==> src/rtl/spi_ctrl_bank.sv <==
// SPI-slave control register bank: addressed write frames over a 3-wire link, NREG words of BITS.
// Define SPI_CTRL_READBACK_EN to build MISO readback; otherwise CTRL_MISO is tied low.
module spi_ctrl_bank #(
  parameter int              BITS    = 8,
  parameter int              NREG    = 8,
  parameter int              ADDR_W  = 3,
  parameter logic [BITS-1:0] RST_VAL = '0
) (
  input  logic                 clk,
  input  logic                 reset_n,
  input  logic                 CTRL_SCLK,
  input  logic                 CTRL_MOSI,
  input  logic                 CTRL_SS_n,
  output logic                 CTRL_MISO,
  output logic [NREG*BITS-1:0] regs,
  output logic                 upd_stb,
  output logic [ADDR_W-1:0]    upd_addr,
  output logic                 frame_err
);
  localparam int FRAME = ADDR_W + BITS;
  localparam int CNT_W = $clog2(FRAME + 2);
  localparam int AW1   = ADDR_W + 1;
  localparam logic [CNT_W-1:0] CNT_ADDR  = CNT_W'(ADDR_W);
  localparam logic [CNT_W-1:0] CNT_FRAME = CNT_W'(FRAME);
  localparam logic [CNT_W-1:0] CNT_MAX   = CNT_W'(FRAME + 1);
  localparam logic [AW1-1:0]   NREG_L    = AW1'(NREG);

  localparam logic [1:0] WAIT_IDLE = 2'd0;
  localparam logic [1:0] IDLE      = 2'd1;
  localparam logic [1:0] SHIFT     = 2'd2;

  // [0] and [1] form the synchronizer, [2] is the edge-detect history
  logic [2:0] sclk_sync, mosi_sync, ss_sync;
  always_ff @(posedge clk or negedge reset_n) begin
    if (!reset_n) begin
      sclk_sync <= '0;
      mosi_sync <= '0;
      ss_sync   <= '0;
    end else begin
      sclk_sync <= {sclk_sync[1:0], CTRL_SCLK};
      mosi_sync <= {mosi_sync[1:0], CTRL_MOSI};
      ss_sync   <= {ss_sync[1:0], CTRL_SS_n};
    end
  end

  logic sclk_rise, sclk_fall, ss_rise, ss_fall;
  assign sclk_rise = sclk_sync[1] & ~sclk_sync[2];
  assign sclk_fall = ~sclk_sync[1] & sclk_sync[2];
  assign ss_rise   = ss_sync[1] & ~ss_sync[2];
  assign ss_fall   = ~ss_sync[1] & ss_sync[2];

  logic [1:0]       state;
  logic [FRAME-1:0] sh_q, sh_nxt;
  logic [CNT_W-1:0] cnt_q, cnt_nxt;
  logic [ADDR_W-1:0] addr_nxt;
  logic             frame_ok;

  // A bit arriving in the same cycle as SS_n rise is shifted before evaluation
  always_comb begin
    sh_nxt  = sh_q;
    cnt_nxt = cnt_q;
    if (sclk_rise) begin
      sh_nxt = {sh_q[FRAME-2:0], mosi_sync[2]};
      if (cnt_q != CNT_MAX) cnt_nxt = cnt_q + CNT_W'(1);
    end
  end

  assign addr_nxt = sh_nxt[FRAME-1 -: ADDR_W];
  assign frame_ok = (cnt_nxt == CNT_FRAME) && ({1'b0, addr_nxt} < NREG_L);

  // Stage p0: frame evaluation at SS_n rise
  logic              commit_p0, err_p0;
  logic [ADDR_W-1:0] addr_p0;
  logic [BITS-1:0]   data_p0;

  always_ff @(posedge clk or negedge reset_n) begin
    if (!reset_n) begin
      state     <= WAIT_IDLE;
      cnt_q     <= '0;
      commit_p0 <= 1'b0;
      err_p0    <= 1'b0;
    end else begin
      commit_p0 <= 1'b0;
      err_p0    <= 1'b0;
      case (state)
        WAIT_IDLE: if (ss_sync[1]) state <= IDLE;
        IDLE: begin
          if (ss_fall) begin
            state <= SHIFT;
            cnt_q <= '0;
          end
        end
        SHIFT: begin
          cnt_q <= cnt_nxt;
          if (ss_rise) begin
            state     <= IDLE;
            commit_p0 <= frame_ok;
            err_p0    <= ~frame_ok;
          end
        end
        default: state <= WAIT_IDLE;
      endcase
    end
  end

  always_ff @(posedge clk) begin
    if (state == IDLE && ss_fall) sh_q <= '0;
    else if (state == SHIFT)      sh_q <= sh_nxt;
    if (state == SHIFT && ss_rise) begin
      addr_p0 <= addr_nxt;
      data_p0 <= sh_nxt[BITS-1:0];
    end
  end

  // Stage p1: register commit and status pulses
  logic [BITS-1:0] reg_q [NREG];
  always_ff @(posedge clk or negedge reset_n) begin
    if (!reset_n) begin
      for (int k = 0; k < NREG; k++) reg_q[k] <= RST_VAL;
      upd_stb   <= 1'b0;
      upd_addr  <= '0;
      frame_err <= 1'b0;
    end else begin
      upd_stb   <= commit_p0;
      frame_err <= err_p0;
      if (commit_p0) upd_addr <= addr_p0;
      for (int k = 0; k < NREG; k++)
        if (commit_p0 && addr_p0 == ADDR_W'(k)) reg_q[k] <= data_p0;
    end
  end

  for (genvar k = 0; k < NREG; k++) begin : g_out
    assign regs[k*BITS +: BITS] = reg_q[k];
  end

`ifdef SPI_CTRL_READBACK_EN
  logic [BITS-1:0] rd_word, rd_sh;
  logic            miso_q;

  // Word is latched on the fall after the last address bit; out-of-range reads as zero
  always_comb begin
    rd_word = '0;
    for (int k = 0; k < NREG; k++)
      if (sh_q[ADDR_W-1:0] == ADDR_W'(k)) rd_word = reg_q[k];
  end

  always_ff @(posedge clk or negedge reset_n) begin
    if (!reset_n) begin
      miso_q <= 1'b0;
      rd_sh  <= '0;
    end else if (state != SHIFT || ss_sync[1]) begin
      miso_q <= 1'b0;
    end else if (sclk_fall) begin
      if (cnt_q == CNT_ADDR) begin
        miso_q <= rd_word[BITS-1];
        rd_sh  <= rd_word << 1;
      end else if (cnt_q > CNT_ADDR && cnt_q < CNT_FRAME) begin
        miso_q <= rd_sh[BITS-1];
        rd_sh  <= rd_sh << 1;
      end
    end
  end

  assign CTRL_MISO = miso_q;
`else
  assign CTRL_MISO = 1'b0;
`endif

endmodule

==> config.mk <==
export PLATFORM = ihp-sg13g2
export DESIGN_NAME = spi_ctrl_bank
export DESIGN_NICKNAME = d
export VERILOG_FILES = /design/src/rtl/spi_ctrl_bank.sv
export SDC_FILE = /design/constraint.sdc
export NUM_CORES = 1
export LEC_CHECK = 0
export BUFFER_PORTS_ARGS = -buffer_cell sg13g2_buf_2
export CAP_MARGIN = 40
export CORE_MARGIN = 20
export CORE_UTILIZATION = 35
export CTS_CLUSTER_SIZE = 4
export DETAILED_ROUTE_END_ITERATION = 8
export GPL_ROUTABILITY_DRIVEN = 0
export MAX_ROUTING_LAYER = Metal4
export PLACE_DENSITY = 0.64
export REMOVE_ABC_BUFFERS = 1
export SETUP_SLACK_MARGIN = 0.1
export SLEW_MARGIN = 20
export SYNTH_ARGS = -nofsm -noshare
export SYNTH_HDL_FRONTEND = slang
export SYNTH_SLANG_ARGS = --single-unit
export TNS_END_PERCENT = 30
==> constraint.sdc <==
create_clock -name clk -period 1.44 [get_ports clk]
set_input_delay 0 -clock clk [delete_from_list [all_inputs] [get_ports clk]]
set_output_delay 0 -clock clk [all_outputs]
set_load 0.02 [all_outputs]
==> results.sh, run 1 <==
export IMPL_insertion_delay_ps=300
export IMPL_critPathCaptureType="register"
export IMPL_slowest_delay_ps=250
export IMPL_startpoint_type="register"
export IMPL_crit_arrival_ps=1250
export IMPL_grt_pass1_wl_um=20400
export IMPL_vias_per_cell=5.98
export IMPL_ys_dominant_reg_cell="dfrbpq_1"
export IMPL_drtIter0Drc=121
export IMPL_cts_hold_buf=4
export IMPL_worstPathCellList="nor2b_2, nand3_1, buf_1, mux2_1"
export IMPL_ff_latch_area_mm2=0.00529
export IMPL_failed_checks="fanout limit"
export IMPL_synthTopCellsByArea="dfrbpq_1, mux2_1, and3_1"
export IMPL_rrSetupSlack_ps=360
export IMPL_ant_nets=0
export IMPL_clkPwrFrac_pct=36.9
export IMPL_cp_top_family="simple AND/OR/NAND/NOR gates"
export IMPL_yosys_warnings=1
export IMPL_clock_sinks=108
export IMPL_num_nets_final=428
export IMPL_syn_to_final_growth_pct=21.2
export IMPL_power_density_mw_per_mm2=703
export IMPL_min_path_cells=2
export IMPL_rows=39
export IMPL_required_ps=1610
export IMPL_r2r_cells=4
export IMPL_dr_pass1_iters=4
export IMPL_antenna_found_initial=0
export IMPL_period_needed_ps=1080
export IMPL_track_usage_pct=7.05
export IMPL_fp_dieH_um=191
export IMPL_synth_seq_cells=108
export IMPL_wl_metal4_um=67
export IMPL_antenna_cells=0
export IMPL_hold_path_startpoint="CTRL_SCLK"
export IMPL_syn_avg_cell_area_um2=28.0
export IMPL_crit_buf_inv=1
export IMPL_drc=0
export IMPL_min_to="sclk_sync[0]"
export IMPL_htreeDepth=4
export IMPL_rr_startpoint="commit_p0"
export IMPL_synth_most_common_cell="dfrbpq_1"
export IMPL_vias=2542
export IMPL_cp_max_fo=8
export IMPL_seq_power_share_pct=60.8
export IMPL_p_leak_nw=851
export IMPL_fin_crit_sh_pct=75.0
export IMPL_hold_viol=0
export IMPL_postCtsSetupBuffers=0
export IMPL_portBuffers=73
export IMPL_start_util_pct=35.9
export IMPL_finalClockSkew_ps=9.74
export IMPL_dr_wl_metal3_um=6310
export IMPL_fin_setup_tns_ps=0
export IMPL_routedWlPerCell_um=31.6
export IMPL_p_sw_share_pct=13.9
export IMPL_grt_start_max_net_pins=17
export IMPL_grt_pass1_vias=2851
export IMPL_fp_dieArea_mm2=0.0364
export IMPL_fillers=1256
export IMPL_ir_drop_v=0.00637
export IMPL_pin_count=75
export IMPL_synth_cell_types=30
export IMPL_seq_area_frac_synth_pct=66.5
export IMPL_crit_type="register to register"
export IMPL_worst_hold_slack_ps=170
export IMPL_synth_top_area_share_pct=66.5
export IMPL_synthCells=284
export IMPL_synth_area_mm2=0.00796
export IMPL_routedLengthmetal2_um=7030
export IMPL_yosys_area_top_type="dfrbpq_1"
export IMPL_drv_fanout=1
export IMPL_slew_headroom_pct=88.1
export IMPL_clk_pin_slew_ps=30
export IMPL_drv_cap=0
export IMPL_share_comb_of_total_power_pct=2.3
export IMPL_internal_power_mw=5.84
export IMPL_cts_buffer_depth=2
export IMPL_grt_ovfl_total=0
export IMPL_coreArea_mm2=0.0221
export IMPL_tap_cells=0
export IMPL_cts_resized=0
export IMPL_die_x_um=191
export IMPL_crit_slowest_cell="dfrbpq_1"
export IMPL_switchingPower_mw=0.943
export IMPL_multi_input_area_mm2=0.00239
export IMPL_outcome="finished, violations left"
export IMPL_fmax_mhz=926
export IMPL_timing_rr_end="regs[10]"
export IMPL_finalSetupViolations=0
export IMPL_synth_common_cells="dfrbpq_1, mux2_1, and3_1"
export IMPL_rsz0062_at_grt="no"
export IMPL_drt_total_wl_um=13400
export IMPL_worstMarginPinSlew_ps=298
export IMPL_cts_tree="built"
export IMPL_numCtsBuffers=17
export IMPL_drv_slew=0
export IMPL_root_buffer="buf_8"
export IMPL_hpwl_um=10100
export IMPL_drive_above_1_share_pct=26.1
export IMPL_hold_class="input port to register"
-- power groups by stage --
stage / clock, mW / sequential (mW) / combinational (mW)
after floorplan: 0 / 4.16 / 0.0749
after global placement: 0 / 4.16 / 0.146
after detailed placement: 0 / 4.16 / 0.150
after CTS: 2.55 / 4.12 / 0.158
after global routing: 2.66 / 4.13 / 0.174
final: 2.50 / 4.12 / 0.156
-- layout by cell type, fill, tap and decap left out, types with 3 or more instances in the layout --
cell,synthesis,routed
a21o_1,11,11
buf_2,3,77
mux2_2,6,6
buf_16,1,16
nand4_1,3,3
mux2_1,86,86
buf_1,2,31
o21ai_1,3,3
nor2b_2,6,6
tiehi,1,22
a21oi_1,5,5
and3_1,14,14
dlygate4sd3_1,0,4
inv_1,8,12
dfrbpq_1,108,108
-- worst max path at each step --
stage | to | slack (ps) | depth (start not counted) | start
2_1_floorplan | cnt_q[0] | 250 | 3 | sclk_sync[1]
3_3_place_gp | regs[10] | 410 | 4 | commit_p0
3_5_place_dp | regs[19] | 360 | 4 | commit_p0
4_1_cts | regs[11] | 360 | 4 | commit_p0
5_1_grt | regs[11] | 270 | 4 | commit_p0
6_report | regs[10] | 360 | 4 | commit_p0
-- layout make-up --
| class | count | area share, % |
|---|---|---|
| flip-flops and latches | 108 | 54.8 |
| repair buffers | 112 | 10.3 |
| tie cells | 23 | 1.73 |
| inverters | 8 | 0.451 |
| clock buffers | 17 | 7.77 |
| multi-input cells | 153 | 24.7 |
| clock inverters | 4 | 0.226 |
-- worst register-to-register path: stages (launching register included) --
cell and delay [ps]:
dfrbpq_1 250, nor2b_2 180, nand3_1 110, buf_1 220, mux2_1 190
-- through the flow --
stage | total power [mW] | utilization, % | instances | worst slack, ps | instance area, µm²
finish | 6.78 | 43.6 | 425 | 360 | 9650
global route | 6.96 | 43.6 | 425 | 266 | 9650
CTS | 6.83 | 43.6 | 425 | 356 | 9650
detailed placement | 4.31 | 39.8 | 400 | 362 | 8810
global placement | 4.31 | 39.8 | 400 | 407 | 8810
floorplan | 4.24 | - | 292 | 249 | 7890
-- flip-flops by register name, indices dropped and copies added (netlist names), 2 cells and up --
signal     cells
mosi_sync      3
regs          64
upd_addr       3
addr_p0        3
sh_q          11
state          2
sclk_sync      3
ss_sync        3
cnt_q          4
data_p0        8
-- layer usage --
metal	part of all wire, %	vias up	track usage [%]
Metal5	0	-	-
Metal4	0.50	0	0
Metal3	47	11	8.29
Metal2	52	1184	12.5
Metal1	-	1347	-
-- cell families (layout without fill, tap and decap cells) --
logic type,count (synthesis),count (layout),share of synthesized area (%)
compound gates,20,20,2.80
xor+xnor,2,2,0.365
buf+inv,21,141,3.37
flops,108,108,66.5
mux,92,92,21.1
other cells,2,23,0.182
simple gates,39,39,5.70
(Power assumes the default switching activity.)
==> run 2, diff against run 1 <==
clock period = 1.1 ns   (was 1.44 ns; I/O delays follow)
==> run 2 against run 1 <==
  * The flow still finishes with violations (fanout limit)
  * Final cell count is 2.1% higher
  * First-iteration DRC count shrank 7.4%
  * Via count shrank 0.87%
  * Largest power group unchanged
  * Flip-flop and latch count did not move
  * Worst setup slack got worse by 230 ps
  * Largest cell class unchanged
  * Critical path type unchanged
==> results.sh, run 2 (synthesis results as in run 1) <==
export IMPL_outcome="finished, violations left"
export IMPL_failed_checks="fanout limit"
export IMPL_pin_count=75
export IMPL_largest_reg_flops=64
export IMPL_hpwl_um=10200
export IMPL_required_ps=1270
export IMPL_fin_crit_sh_pct=88.6
export IMPL_layout_common_cells="dfrbpq_1, mux2_1, buf_2, buf_1, tiehi"
export IMPL_drtIter0Drc=112
export IMPL_fmax_mhz=1030
export IMPL_critPathCaptureType="register"
export IMPL_drv_slew=0
export IMPL_crit_arrival_ps=1150
export IMPL_clk_pin_slew_ps=30
export IMPL_power_density_mw_per_mm2=911
export IMPL_vias_per_cell=5.81
export IMPL_finalSetupViolations=0
export IMPL_drc=0
export IMPL_crit_type="register to register"
export IMPL_insertion_delay_ps=310
export IMPL_coreArea_mm2=0.0221
export IMPL_hold_class="input port to register"
export IMPL_p_leak_nw=846
export IMPL_drv_fanout=1
export IMPL_syn_to_final_growth_pct=23.0
export IMPL_ant_nets=0
export IMPL_routedWlPerCell_um=31.4
export IMPL_grt_pass1_wl_um=21300
export IMPL_startpoint_type="register"
export IMPL_finalClockSkew_ps=18.9
export IMPL_grt_pass1_vias=2912
export IMPL_ir_drop_v=0.0133
export IMPL_worstMarginPinSlew_ps=235
export IMPL_layout_commonest_cell="dfrbpq_1"
export IMPL_period_needed_ps=974
export IMPL_crit_buf_inv=1
export IMPL_drv_cap=0
export IMPL_slew_headroom_pct=90.6
export IMPL_htreeDepth=4
export IMPL_num_nets_final=437
export IMPL_track_usage_pct=7.34
export IMPL_crit_slowest_cell="mux2_2"
export IMPL_slowest_delay_ps=210
export IMPL_fillers=1261
export IMPL_numCtsBuffers=17
export IMPL_cts_buffer_depth=2
export IMPL_fin_util_pct=44.2
export IMPL_cp_max_fo=7
export IMPL_drt_total_wl_um=13600
export IMPL_rrSetupSlack_ps=130
export IMPL_start_util_pct=35.9
export IMPL_fp_dieArea_mm2=0.0364
export IMPL_clock_sinks=108
export IMPL_drive_above_1_share_pct=28.8
export IMPL_rsz0062_at_grt="yes"
export IMPL_grt_ovfl_total=0
export IMPL_setup_ws_ps=126
export IMPL_vias=2520
export IMPL_grt_start_max_net_pins=17
export IMPL_hold_viol=0
export IMPL_fp_dieH_um=191
export IMPL_root_buffer="buf_8"
export IMPL_antenna_cells=0
export IMPL_worstPathCellList="nor2b_2, buf_1, mux2_2, mux2_1"
export IMPL_cp_top_family="multiplexers"
export IMPL_dr_pass1_iters=4
export IMPL_cts_tree="built"
export IMPL_dp_slack_ps=104
export IMPL_portBuffers=73
export IMPL_die_x_um=191
export IMPL_rows=39
export IMPL_antenna_found_initial=0
export IMPL_tap_cells=0
## run 2: changes by cell type in the layout (fill, tap and decap cells not counted)
| cell | previous run | this run |
|---|---|---|
| buf_2 | 77 | 84 |
| buf_8 | 1 | 3 |
| buf_1 | 31 | 27 |
| and3_2 | 0 | 1 |
| buf_4 | 0 | 4 |
| and3_1 | 14 | 13 |
## run 2: through the flow
stage	std cells	power, mW	area (µm²)	hold slack, ps	TNS (ps)
global route	434	9.14	9790	157	0
global placement	407	5.66	8930	91.5	0
CTS	432	8.97	9770	146	0
detailed placement	407	5.66	8930	91.0	0
finish	434	8.91	9790	168	0
floorplan	292	5.55	7890	32.2	-1030
## run 2: routing by layer
| metal | vias up | GRT usage, % | share of wire (%) | routed length (µm) |
|---|---|---|---|---|
| Metal3 | 11 | 8.67 | 46 | 6250 |
| Metal2 | 1150 | 13.0 | 54 | 7330 |
| Metal1 | 1359 | - | - | - |
| Metal4 | 0 | 0 | 0.50 | 68 |
| Metal5 | - | - | 0 | 0 |
## run 2: where the power goes
| group | switching (mW) | internal (mW) | total, mW |
|---|---|---|---|
| logic | 0.120 | 0.0974 | 0.217 |
| clock network | 1.10 | 2.19 | 3.29 |
| registers | 0.0383 | 5.37 | 5.41 |
| total | 1.26 | 7.65 | 8.91 |
## run 2: area by class of cell
cell class	instances	area, µm²	share of cell area [%]
tie	23	167	1.71
clock inverter	4	21.8	0.222
sequential	108	5290	54.1
timing repair buffer	121	1130	11.5
clock buffer	17	749	7.66
multi-input combinational	153	2390	24.4
inverter	8	43.5	0.445
## run 2: path summary, 6_finish.rpt
| path | from | end | depth (start not counted) |
|---|---|---|---|
| max in group asynchronous | reset_n | regs[31] | 4 |
| max reg2reg | sclk_sync[1] | data_p0[1] | 4 |
| min | CTRL_MOSI | mosi_sync[0] | 2 |
| max | sclk_sync[1] | data_p0[1] | 4 |
| min in group asynchronous | reset_n | err_p0 | 2 |
| min reg2reg | mosi_sync[0] | mosi_sync[1] | 0 |
## run 2: timing repair
item                                    in CTS  in global routing
endpoints found under the hold margin        5                  0
hold buffers                                 4                  0
setup buffers                                0                  2
resized for setup                            1                  2
endpoints found under the setup margin       2                 33
pin swaps                                    0                  1
